`src/rtl/fifo_credit_pkg.sv`:
```
// Shared types and defaults for the credit-based FIFO link (sender and receiver sides).
package fifo_credit_pkg;

  localparam int DEF_DEPTH  = 8;
  localparam int DEF_ADDR_W = 3;

  typedef enum logic {
    RUN = 1'b0,
    ERR = 1'b1
  } state_t;

  typedef logic [DEF_ADDR_W:0] credit_t;

endpackage

```
`src/rtl/credit_counter.sv`:
```
// Credit counter: loads DEPTH on reset, applies send/return each cycle, flags overflow.
module credit_counter
  import fifo_credit_pkg::*;
#(
  parameter int DEPTH  = DEF_DEPTH,
  parameter int ADDR_W = DEF_ADDR_W,
  parameter int RTN_W  = 2
) (
  input  logic              clk,
  input  logic              rst_n,
  input  logic              en,
  input  logic              send,
  input  logic              rtn_valid,
  input  logic [RTN_W-1:0]  rtn_cnt,
  output logic [ADDR_W:0]   count,
  output logic [ADDR_W:0]   outstanding,
  output logic              ovf
);

  // Two extra bits so count + a full return can never wrap before the compare.
  localparam int SUM_W = ADDR_W + 2;

  logic [SUM_W-1:0] rtn_ext;
  logic [SUM_W-1:0] next_sum;

  always_comb begin
    rtn_ext  = rtn_valid ? SUM_W'(rtn_cnt) : '0;
    next_sum = SUM_W'(count) - SUM_W'(send) + rtn_ext;
  end

  assign ovf = en && (next_sum > SUM_W'(DEPTH));

  // On overflow the count is frozen; outstanding moves in lockstep so the sum stays DEPTH.
  always_ff @(posedge clk or negedge rst_n) begin
    if (!rst_n) begin
      count       <= (ADDR_W+1)'(DEPTH);
      outstanding <= '0;
    end else if (en && !ovf) begin
      count       <= next_sum[ADDR_W:0];
      outstanding <= (ADDR_W+1)'(DEPTH) - next_sum[ADDR_W:0];
    end
  end

endmodule

```
`src/rtl/credit_sender.sv`:
```
// Transmit end of the credit-based link: launches upstream words only while holding credits.
// Handshake: a word transfers on a rising edge where wr_valid && wr_ready; wr_ready depends only on registered state.
module credit_sender
  import fifo_credit_pkg::*;
#(
  parameter int DATA_WIDTH = 32,
  parameter int DEPTH      = DEF_DEPTH,
  parameter int ADDR_W     = DEF_ADDR_W,
  parameter int RTN_W      = 2
) (
  input  logic                  clk,
  input  logic                  rst_n,
  input  logic                  wr_valid,
  output logic                  wr_ready,
  input  logic [DATA_WIDTH-1:0] wr_data,
  output logic                  tx_valid,
  output logic [DATA_WIDTH-1:0] tx_data,
  input  logic                  crd_rtn_valid,
  input  logic [RTN_W-1:0]      crd_rtn_cnt,
  output logic [ADDR_W:0]       credit_avail,
  output logic [ADDR_W:0]       outstanding,
  output logic                  crd_err,
  output state_t                dbg_state
);

  state_t state;
  state_t state_nxt;
  logic   send;
  logic   ovf;

  assign send = wr_valid && wr_ready;

  credit_counter #(
    .DEPTH  (DEPTH),
    .ADDR_W (ADDR_W),
    .RTN_W  (RTN_W)
  ) u_credit_counter (
    .clk         (clk),
    .rst_n       (rst_n),
    .en          (state == RUN),
    .send        (send),
    .rtn_valid   (crd_rtn_valid),
    .rtn_cnt     (crd_rtn_cnt),
    .count       (credit_avail),
    .outstanding (outstanding),
    .ovf         (ovf)
  );

  always_ff @(posedge clk or negedge rst_n) begin
    if (!rst_n) state <= RUN;
    else        state <= state_nxt;
  end

  // ERR is terminal: only rst_n brings the link back.
  always_comb begin
    state_nxt = state;
    if (state == RUN && ovf) state_nxt = ERR;
  end

  always_comb begin
    wr_ready  = (state == RUN) && (credit_avail != '0);
    crd_err   = (state == ERR);
    dbg_state = state;
  end

  // A send in the overflow cycle still launches; tx_data holds between words.
  always_ff @(posedge clk or negedge rst_n) begin
    if (!rst_n) begin
      tx_valid <= 1'b0;
      tx_data  <= '0;
    end else begin
      tx_valid <= send;
      if (send) tx_data <= wr_data;
    end
  end

endmodule
```
`config.mk`:
```
export PLATFORM = asap7
export DESIGN_NAME = credit_sender
export DESIGN_NICKNAME = d
export VERILOG_FILES = /design/src/rtl/fifo_credit_pkg.sv /design/src/rtl/credit_counter.sv /design/src/rtl/credit_sender.sv
export SDC_FILE = /design/constraint.sdc
export NUM_CORES = 1
export LEC_CHECK = 0
export BUFFER_PORTS_ARGS = -buffer_cell BUFx2_ASAP7_75t_R
export CELL_PAD_IN_SITES_DETAIL_PLACEMENT = 0
export CELL_PAD_IN_SITES_GLOBAL_PLACEMENT = 1
export CORE_ASPECT_RATIO = 0.75
export CORE_MARGIN = 2.5
export CORE_UTILIZATION = 37
export CORNER = BC
export CTS_CLUSTER_DIAMETER = 20
export DETAILED_ROUTE_END_ITERATION = 10
export MAX_ROUTING_LAYER = M5
export PLACE_DENSITY_LB_ADDON = 0.1
export SKIP_LAST_GASP = 1
export SYNTH_ARGS = -nofsm -noshare
export SYNTH_HDL_FRONTEND = slang
export SYNTH_SLANG_ARGS = --single-unit
export TNS_END_PERCENT = 1
```
`constraint.sdc`:
```
# times in ps, capacitances in fF
create_clock -name clk -period 290 [get_ports clk]
set_input_delay 0 -clock clk [delete_from_list [all_inputs] [get_ports clk]]
set_output_delay 0 -clock clk [all_outputs]
set_load 1 [all_outputs]
```
==> summary.md, run 1 <==
| Metric | Value |
|---|---|
| Gate Count Post-Synth | 249 |
| Starting Density | 0.394 |
| H-tree levels | 2 |
| Syn Area/Cell | 0.136 um2 |
| First-pass GRT wire length | 1.44 mm |
| Wire length on M2 | 373 um |
| IO Port Bufs | 81 |
| Crit path launch | u_credit_counter.count[0] |
| TritonCTS Buffers | 5 |
| Routed Wire Length | 912 um |
| WL/cell | 1.80 um |
| RSZ-0062 raised after global routing | yes |
| DRC | 0 |
| Nets | 486 |
| # IOs | 82 |
| CP delay by family, top | simple AND/OR/NAND/NOR gates |
| Clock transition at path regs | 19 ps |
| Hold WC Path Type | in2reg |
| Core ar. | 86.3 um2 |
| Period minus WS final | 282 ps |
| Period utilization | 0.973 |
| Min-Delay Path Depth | 4 |
| Total GRT Usage | 0.0670 |
| Detailed-router iteration count before antenna repair | 2 |
| Final setup vio count | 0 |
| Levels on crit path | 11 |
| Warnings from Yosys | 1 |
| Largest net degree at the start of global routing | 34 |
| Placed inst area | 43.2 um2 |
| Area Overhead vs Synth | 45.4% |
| Initial DRC Count | 109 |
| ANT cells | 0 |
| Remaining antenna violation count | 0 |
| Hold Startpoint | wr_valid |
| M3 wire length | 383 um |
| Grt ovf | 0 |
| Max IR drop VDD | 2.83 mV |
| Crit Reg-Reg Startpoint | u_credit_counter.count[0] |
| Leakage dissipation | 29.2 nW |
| Synth Register Bits | 41 |
| Critical Path Fanout Max | 7 |
| Die area | 214 um2 |
| Layout Skew | 3.09 ps |
| Yosys cell types | 34 |
| Worst Setup Start Kind | flip-flop |
| Critical Path RT | 319 ps |
| Synthesized cell area | 34.0 um2 |
| Hpwl dp | 680 um |
| Max-slew headroom | 0.713 |
| CP endpoint kind | flip-flop |
| Layout fillers | 491 |
| Routed vias | 2887 |
| CTS sink cnt | 41 |
| Die H | 13.3 um |
| Worst-path cell chain | BUFx6f > NAND3x1 > OR2x2 > AOI21x1 > FAx1 > INVx1 > AO211x2 > OR2x6 > AND5x1 > AO21x1 > AO221x1 |
| Final WS setup | 7.97 ps |
| FF-to-FF path depth | 11 |
| Final hold vios | 0 |
| Setup TNS | 0 ps |
| Share of layout cells above drive strength 1 | 0.525 |
| CP max stage delay | 50 ps |
| Crit path DAT | 311 ps |
| Post-synthesis sequential area ratio | 0.458 |
| Clock Latency Late Sink | 42 ps |
| CTS Buffer Depth | 2 |
| Count of pins over their slew limit | 0 |
| CTS Root Cell | BUFx4 |
| Pre-CTS WS | 5.57 ps |
| Routability-driven placement congestion ratio | 0.608 |
| FFs w/ async S/R, synth | 1.00 |
| Cell Pwr Density | 6410 mW/mm2 |
| Hold WS | 0.219 ps |
| Die width | 16.1 um |
| Wire length on M4 | 94 um |
| Vias per std cell | 5.71 |
| TritonCTS clock tree | built |
| Crit path buffers/inverters | 2 |
| Site row count | 29 |
| Post-synth top flop | DFFASRHQNx1 |
| Slowest CP cell | DFFASRHQNx1 |
| Crit path kind | reg2reg |
| Fmax | 3.55 GHz |
| Number of global-route vias before repair | 2711 |
| Max-cap violations | 0 |
| Util after Layout | 0.573 |
| Status | finished, final reports clean |
| Top Layer Used | M5 |
| Slew of the pin with the lowest slew margin | 91.9 ps |
| Final instance area | 49.4 um2 |
## final cells by class
| class | count | area [um2] | area share |
|---|---|---|---|
| Timing Repair Buffer | 166 | 12.4 | 0.252 |
| Clock inverter | 1 | 0.0729 | 0.00148 |
| Sequential cell | 41 | 15.5 | 0.315 |
| Tap cell | 58 | 1.69 | 0.0342 |
| Clock buffer | 7 | 0.758 | 0.0154 |
| Inverter | 44 | 1.97 | 0.0399 |
| Tie cell | 41 | 1.79 | 0.0363 |
| Multi-Input combinational cell | 148 | 15.1 | 0.306 |
## metal layers
| layer | up-vias | track usage |
|---|---|---|
| M1 | 1151 | - |
| M2 | 1506 | 0.117 |
| M3 | 175 | 0.0925 |
| M4 | 55 | 0.0242 |
| M5 | 0 | 0.0186 |
| M6 | 0 | - |
| M7 | - | - |
## cell usage after synthesis (5+ instances only)
cell type    instances  area (um2)
INVx1               43        1.88
DFFASRHQNx1         41        15.5
AO21x1              39        3.41
AND2x2              36        3.15
BUFx2               11       0.802
NAND2x1              9       0.787
AND3x1               7       0.612
OA21x2               7       0.714
OR3x1                6       0.525
AOI211x1             5       0.875
OR2x2                5       0.437
XNOR2x2              5       0.802
## registers in the layout (all words and copies together) (netlist names)
signal	count
crd_err	1
tx_data	32
tx_valid	1
u_credit_counter.count	4
u_credit_counter.outstanding	3
## repair_timing
action                                  CTS  global route
setup buffers                             0             1
endpoints found under the setup margin    0             6
endpoints found under the hold margin    72             0
resized for setup                         0             2
hold buffers                             71             0
## report_power, final
group | leakage (nW) | switching [W] | internal, W | total (W)
registers | 4.16 | 0 | 0.000119 | 0.000119
logic | 24.4 | 0.0000276 | 0.0000351 | 0.0000627
clock network | 0.625 | 0.0000720 | 0.0000631 | 0.000135
total | 29.2 | 0.0000995 | 0.000217 | 0.000316
## through the flow
stage | std cells | power, W
finish | 506 | 0.000316
global route | 506 | 0.000327
CTS | 505 | 0.000317
detailed placement | 426 | 0.000162
global placement | 426 | 0.000162
floorplan | 289 | 0.000143
## worst reg2reg max path, delay by kind of cell, from the launching register on
family / cells / stage delay, ps
AO/OA/AOI/OAI: 4 / 62
AND/OR/NAND/NOR: 4 / 81
adder cells (fa/ha/maj): 1 / 41
flip-flops: 1 / 50
buffers and inverters: 2 / 35
## cells by family after synthesis
| family | after synthesis | synth area share |
|---|---|---|
| XOR/XNOR | 7 | 0.0335 |
| AO/OA/AOI/OAI | 64 | 0.198 |
| buffers and inverters | 59 | 0.0987 |
| AND/OR/NAND/NOR | 76 | 0.205 |
| other | 1 | 0.00129 |
| adder cells (fa/ha/maj) | 1 | 0.00601 |
| flip-flops | 41 | 0.458 |
## final timing paths
path,slack [ps],to
hold / removal,0.2,tx_data[29]
max in group asynchronous,224,tx_data[15]
hold reg to reg,42,u_credit_counter.outstanding[3]
min in group asynchronous,4,u_credit_counter.count[3]
setup / recovery,8,u_credit_counter.outstanding[2]
setup reg to reg,8,u_credit_counter.outstanding[2]
## cells in the final DEF (no fill, tap or decap), types with 2 or more instances in the layout
master         n
XNOR2x2        5
AND4x1         3
AOI21x1        3
AND2x2        36
BUFx2        153
DFFASRHQNx1   41
AOI211x1       5
OR2x2          4
TIEHIx1       41
NAND2x1        9
BUFx6f         2
AO21x1        39
OR4x1          3
OAI22x1        2
BUFx3         12
OR3x1          5
NOR2x1         2
BUFx4          5
AO221x1        2
AND3x1         7
OAI21x1        2
INVx1         43
OA21x2         7
Power figures use the tool's default switching activity.
==> run 2, diff against run 1 <==
--- a/config.mk
+++ b/config.mk
@@ -5,12 +5,13 @@
 export SDC_FILE = /design/constraint.sdc
 export NUM_CORES = 1
 export LEC_CHECK = 0
+export ABC_AREA = 1
 export BUFFER_PORTS_ARGS = -buffer_cell BUFx2_ASAP7_75t_R
-export CELL_PAD_IN_SITES_DETAIL_PLACEMENT = 0
-export CELL_PAD_IN_SITES_GLOBAL_PLACEMENT = 1
+export CELL_PAD_IN_SITES_DETAIL_PLACEMENT = 1
+export CELL_PAD_IN_SITES_GLOBAL_PLACEMENT = 2
 export CORE_ASPECT_RATIO = 0.75
 export CORE_MARGIN = 2.5
-export CORE_UTILIZATION = 37
+export CORE_UTILIZATION = 32
 export CORNER = BC
 export CTS_CLUSTER_DIAMETER = 20
 export DETAILED_ROUTE_END_ITERATION = 10
==> constraint.sdc (replaced) <==
# times in ps, capacitances in fF
create_clock -name clk -period 261 [get_ports clk]
set_input_delay 0 -clock clk [delete_from_list [all_inputs] [get_ports clk]]
set_output_delay 0 -clock clk [all_outputs]
set_load 1 [all_outputs]
==> run 2 against run 1 <==
Against the previous run: the run now ends with negative setup slack unresolved; final area is 1.5% higher; sequential share of layout area decreased by 0.47 points; hold slack better by 2.0 ps; clock power grew 21%; die area is 4.1% higher; routed wire length increased by 1.5%; flip-flop and latch count unchanged; critical path depth rose by 2; critical endpoint is now u_credit_counter.count[2].
==> summary.md, run 2 <==
| Metric | Value |
|---|---|
| Synth top area share | 0.498 |
| Final instance area | 50.1 um2 |
| Post-synth top flop | DFFASRHQNx1 |
| RSZ-0062 raised after global routing | yes |
| Synthesized cell area | 31.2 um2 |
| CTS sink cnt | 41 |
| Post-synthesis sequential area ratio | 0.498 |
| Die area | 222 um2 |
| Max IR drop VDD | 4.40 mV |
| Critical path capture point | u_credit_counter.count[2] |
| Remaining antenna violation count | 0 |
| Placed inst area | 41.1 um2 |
| Share of layout cells above drive strength 1 | 0.472 |
| Critical Path Fanout Max | 3 |
| Critical Path Most Common Cell | OAI21x1 |
| DRC | 0 |
| Detailed-router iteration count before antenna repair | 4 |
| Max-slew headroom | 0.434 |
| Yosys top cell by area | DFFASRHQNx1 |
| Area contributors post-synth | DFFASRHQNx1, NOR2x1, AO21x1, INVx1, OAI21x1 |
| Largest net degree at the start of global routing | 66 |
| Final setup vio count | 7 |
| Hold WC Path Type | in2reg |
| Max-cap violations | 0 |
| Total GRT Usage | 0.0675 |
| Initial DRC Count | 39 |
| Nets | 506 |
| Util after Layout | 0.546 |
| FF-to-FF path depth | 13 |
| TritonCTS Buffers | 5 |
| Vias per std cell | 5.27 |
| Final Power | 0.000494 W |
| Violated checks | negative setup slack |
| Largest regs | tx_data: 32 flops, u_credit_counter.count: 4 flops, u_credit_counter.outstanding: 3 flops |
| Die H | 13.6 um |
| Crit Reg-Reg Startpoint | u_credit_counter.count[0] |
| Routed vias | 2785 |
| Die width | 16.4 um |
| Final WS setup | -7.96 ps |
| Area Overhead vs Synth | 60.6% |
| Leakage dissipation | 26.5 nW |
| Commonest non-fill, non-tap cells in the layout | BUFx2, INVx1, DFFASRHQNx1, TIEHIx1, NOR2x1 |
| Final hold vios | 0 |
| Routability-driven placement congestion ratio | 0.563 |
| TritonCTS clock tree | built |
| Slew of the pin with the lowest slew margin | 181 ps |
| Post-cts gate resize count | 0 |
| Crit path DAT | 299 ps |
| Synth Register Bits | 41 |
| Fmax | 3.72 GHz |
| Yosys cell types | 17 |
| Warnings from Yosys | 1 |
| Biggest register | tx_data |
| First-pass GRT wire length | 1.47 mm |
| Clock transition at path regs | 19 ps |
| # IOs | 82 |
| Leading cell types by count after synthesis | INVx1, DFFASRHQNx1, NOR2x1 |
| Count of pins over their slew limit | 0 |
| Period utilization | 1.03 |
| Number of global-route vias before repair | 2884 |
| Critical Path RT | 291 ps |
| CP endpoint kind | flip-flop |
| Grt ovf | 0 |
| Crit path kind | reg2reg |
| Worst-path cell chain | NAND2x1 > OAI21x1 > BUFx3 > OAI21x1 > AOI21x1 > FAx1 > BUFx3 > OAI21x1 > NOR2x1 > AOI21x1 > BUFx3 > OAI21x1 > NAND2x1 |
| Most common cell in the netlist | INVx1 |
| CTS Root Cell | BUFx4 |
| Crit path launch | u_credit_counter.count[0] |
| Reg-to-reg slack, setup | -8 ps |
| Gate Count Post-Synth | 229 |
| Routed Wire Length | 926 um |
| CTS Buffer Depth | 2 |
| Layout Skew | 2.30 ps |
| Most common cell after layout, fill and taps aside | BUFx2 |
| Clock Latency Late Sink | 42 ps |
| Slowest CP cell | DFFASRHQNx1 |
| FFs w/ async S/R, synth | 1.00 |
| Largest register FFs | 32 |
| Syn Area/Cell | 0.136 um2 |
| Pre-CTS WS | -13.3 ps |
| WL/cell | 1.75 um |
| Status | finished, violations left |
| Site row count | 30 |
| Worst Setup Start Kind | flip-flop |
| IO Port Bufs | 81 |
| Hpwl dp | 666 um |
| Cell Pwr Density | 9860 mW/mm2 |
| H-tree levels | 2 |
| Core ar. | 91.9 um2 |
| Hold Startpoint | wr_valid |
| CP max stage delay | 47 ps |
| Layout fillers | 736 |
| ANT cells | 0 |
| Worst reg2reg endpoint | u_credit_counter.count[2] |
| Period minus WS final | 269 ps |
| Starting Density | 0.340 |
## run 2: cell types whose count changed after synthesis, sizes merged, moves of 5 or more
cell / previous run / this run
AND2: 37 / 4
AND3: 7 / 0
AO21: 40 / 32
AOI21: 3 / 8
AOI211: 5 / 0
BUF: 15 / 9
INV: 44 / 53
NOR2: 2 / 41
OA21: 7 / 0
OAI21: 2 / 18
OR2: 5 / 0
OR3: 6 / 0
XNOR2: 6 / 0
## run 2: how the worst min path moves through the flow
stage,slack (ps),end,cells after the start
after floorplan,-26,u_credit_counter.count[3],0
after global placement,6,tx_data[27],1
after detailed placement,6,tx_data[27],1
after CTS,2,tx_data[27],5
after global routing,3,tx_data[14],5
final,2,u_credit_counter.count[0],6
## run 2: cell type report
cell class | count | area (um2) | area share
tie cells | 41 | 1.79 | 0.0358
repair buffers | 200 | 14.9 | 0.298
flip-flops and latches | 41 | 15.5 | 0.310
multi-input cells | 125 | 12.7 | 0.252
clock buffers | 6 | 0.744 | 0.0148
well taps | 60 | 1.75 | 0.0349
inverters | 53 | 2.33 | 0.0465
clock inverters | 2 | 0.394 | 0.00785
## run 2: logic make-up after synthesis
kind of cell    Yosys count  synth area share
xor+xnor                  5            0.0257
flops                    41             0.498
compound gates           58             0.187
simple gates             61             0.186
fa+ha+maj                 1           0.00654
other cells               1           0.00140
buf+inv                  62            0.0953
## run 2: stage by stage
stage | setup TNS (ps) | std cells | hold slack, ps
final | -34.6 | 528 | 2.22
after detailed placement | -70.1 | 414 | 5.89
after global routing | -129 | 528 | 2.65
after floorplan | -206 | 269 | -25.8
after global placement | 0 | 414 | 5.60
after CTS | -54.6 | 525 | 1.71
## run 2: metal layers
metal	track usage	up-vias	wire length, um
M4	0.0293	48	102
M1	-	1121	-
M2	0.107	1493	353
M5	0.0191	0	54
M7	-	-	0
M6	-	0	0
M3	0.0987	123	416
## run 2: what timing repair did
item / in CTS / in global routing
setup buffers: 3 / 3
hold buffers: 100 / 0
pin swaps: 2 / 3
hold endpoints to repair: 47 / 0
endpoints found under the setup margin: 7 / 8
## run 2: critical path: cells and delay by family (launching register included)
family	cells	cell delay [ps]
AO/OA/AOI/OAI	6	71
buffers and inverters	3	54
AND/OR/NAND/NOR	3	43
adder cells (fa/ha/maj)	1	39
flip-flops	1	47
## run 2: power by group
| part | internal (W) | switching [W] | leakage, nW | total [W] |
|---|---|---|---|---|
| Sequential | 0.000197 | 0.00000900 | 4.88 | 0.000206 |
| Combinational | 0.0000730 | 0.0000514 | 20.9 | 0.000124 |
| Clock | 0.0000776 | 0.0000859 | 0.752 | 0.000164 |
==> run 3, diff against run 2 <==
--- a/config.mk
+++ b/config.mk
@@ -9,7 +9,6 @@
 export BUFFER_PORTS_ARGS = -buffer_cell BUFx2_ASAP7_75t_R
 export CELL_PAD_IN_SITES_DETAIL_PLACEMENT = 1
 export CELL_PAD_IN_SITES_GLOBAL_PLACEMENT = 2
-export CORE_ASPECT_RATIO = 0.75
 export CORE_MARGIN = 2.5
 export CORE_UTILIZATION = 32
 export CORNER = BC
==> run 3 against run 2 <==
Against the previous run: the run still ends with negative setup slack unresolved; routed wire length fell by 2.1%; clock power fell by 13%; hold slack worse by 1.3 ps; count of clock-buffer cells in the layout unchanged; critical path type unchanged; utilization decreased by 0.74 points.
==> summary.md, run 3 (synthesis results as in run 2) <==
| Metric | Value |
|---|---|
| Status | finished, violations left |
| Violated checks | negative setup slack |
| CTS Buffer Depth | 2 |
| Hold WC Path Type | in2async |
| Site row count | 35 |
| Biggest register | tx_data |
| Clock Latency Late Sink | 40 ps |
| Period utilization | 1.05 |
| Critical Path Fanout Max | 4 |
| Placed cells | 422 |
| RSZ-0062 raised after global routing | yes |
| First-pass GRT wire length | 1.44 mm |
| IO Port Bufs | 81 |
| Number of global-route vias before repair | 2842 |
| Psw | 0.000145 W |
| Wire length on M4 | 103 um |
| Die area | 221 um2 |
| TritonCTS Buffers | 5 |
| TritonCTS clock tree | built |
| M2 Resource Use GR | 0.0910 |
| Util after Layout | 0.538 |
| Largest net degree at the start of global routing | 66 |
| Nets | 506 |
| Critical Path RT | 287 ps |
| Max-cap violations | 0 |
| DRC | 0 |
| Starting Density | 0.336 |
| Final hold vios | 0 |
| M3 wire length | 454 um |
| Cell Pwr Density | 9450 mW/mm2 |
| Routability-driven placement congestion ratio | 0.520 |
| Hold WS | 0.971 ps |
| Area Overhead vs Synth | 60.2% |
| Clk pwr share | 0.303 |
| Count of pins over their slew limit | 0 |
| # IOs | 82 |
| Layout Skew | 4.21 ps |
| CTS sink cnt | 41 |
| Share of layout cells above drive strength 1 | 0.472 |
| Worst Setup Start Kind | flip-flop |
| Slew of the pin with the lowest slew margin | 172 ps |
| Setup TNS | -66.2 ps |
| Max-slew headroom | 0.463 |
| Detailed-router iteration count before antenna repair | 2 |
| H-tree levels | 2 |
| Post-cts gate resize count | 0 |
| Final WS setup | -12.2 ps |
| Max IR drop VDD | 3.06 mV |
| Hpwl dp | 639 um |
| Internal Power | 0.000327 W |
| Initial DRC Count | 54 |
| Crit path kind | reg2reg |
| Grt ovf | 0 |
| Routed Wire Length | 907 um |
| Seq pwr share | 0.437 |
| ANT cells | 0 |
| Wire length on M2 | 314 um |
| Largest regs | tx_data: 32 flops, u_credit_counter.count: 4 flops, u_credit_counter.outstanding: 3 flops |
| Routed vias | 2690 |
| Non-Filler Instances | 538 |
| Final setup vio count | 7 |
| M4 usage | 0.0301 |
| Period minus WS final | 273 ps |
| Commonest non-fill, non-tap cells in the layout | BUFx2, INVx1, DFFASRHQNx1, TIEHIx1, NOR2x1 |
| Sw Ratio | 0.307 |
| Remaining antenna violation count | 0 |
| Combinational share of power | 0.260 |
| WL/cell | 1.69 um |
| M3 Usage GRT | 0.107 |
| Crit path DAT | 299 ps |
| Clock transition at path regs | 32 ps |
| Largest register FFs | 32 |
| Total GRT Usage | 0.0649 |
| Core ar. | 92.9 um2 |
| CTS Root Cell | BUFx2 |
| CP endpoint kind | flip-flop |
| Most common cell after layout, fill and taps aside | BUFx2 |
| Die H | 14.9 um |
| Vias per std cell | 5.00 |
| Leakage dissipation | 26.3 nW |
| Die width | 14.9 um |
| GR peak layer | M3 |
| Fmax | 3.66 GHz |
==> run 3: cell types whose count changed in the layout (fill, tap and decap cells not counted), sizes merged <==
cell / delta
CKINVDC: -1
INV: +1
==> run 3: worst paths after layout <==
check                           slack (ps)  cells after the start                         endpoint                             from
worst max-delay path                   -12                     13  u_credit_counter.outstanding[1]        u_credit_counter.count[1]
worst min-delay path                     1                      5  u_credit_counter.outstanding[1]                            rst_n
worst max register to register         -12                     13  u_credit_counter.outstanding[1]        u_credit_counter.count[1]
worst min register to register          39                      1  u_credit_counter.outstanding[2]  u_credit_counter.outstanding[2]
max in group asynchronous              207                      5                       tx_data[6]                            rst_n
min in group clk                         3                      6        u_credit_counter.count[0]                         wr_valid
==> run 3: power groups by stage <==
stage	Clock [W]	Sequential, W	Combinational (W)
after detailed placement	0	0.000212	0.0000829
after global placement	0	0.000212	0.0000823
final	0.000143	0.000206	0.000123
after CTS	0.000146	0.000206	0.000119
after floorplan	0	0.000211	0.0000468
after global routing	0.000151	0.000207	0.000131
==> run 3: cell type report <==
| type | instances | area (um2) |
|---|---|---|
| Timing Repair Buffer | 200 | 14.8 |
| Tie cell | 41 | 1.79 |
| Fill cell | 735 | 42.9 |
| Clock buffer | 6 | 0.598 |
| Clock inverter | 2 | 0.190 |
| Inverter | 53 | 2.33 |
| Multi-Input combinational cell | 125 | 12.7 |
| Tap cell | 70 | 2.04 |
| Sequential cell | 41 | 15.5 |
==> run 3: per-layer routing <==
metal / vias to the layer above / part of all wire
M1: 1120 / -
M2: 1397 / 0.35
M3: 127 / 0.50
M4: 46 / 0.11
M5: 0 / 0.037
M6: 0 / 0
M7: - / 0
==> run 3: critical path, stage by stage (launching register included) <==
cell	delay, ps
DFFASRHQNx1	49
NAND2x1	17
OAI21x1	14
BUFx3	18
OAI21x1	10
AOI21x1	15
FAx1	37
BUFx3	18
OAI21x1	7
NOR2x1	17
AOI21x1	20
BUFx3	19
OAI21x1	7
NAND2x1	8
==> run 3: timing repair <==
action / 4_1_cts / 5_1_grt
endpoints found under the setup margin: 8 / 8
setup buffers: 1 / 6
hold buffers: 101 / 0
pin swaps: 1 / 10
hold endpoints to repair: 72 / 0
==> run 3: through the flow <==
step	setup slack (ps)	area [um2]	power, W
6_report	-12.2	50.0	0.000472
5_1_grt	-28.4	50.0	0.000489
4_1_cts	-14.2	49.5	0.000472
3_5_place_dp	-7.87	41.2	0.000295
3_3_place_gp	-0.434	41.2	0.000294
2_1_floorplan	-27.5	33.0	0.000258
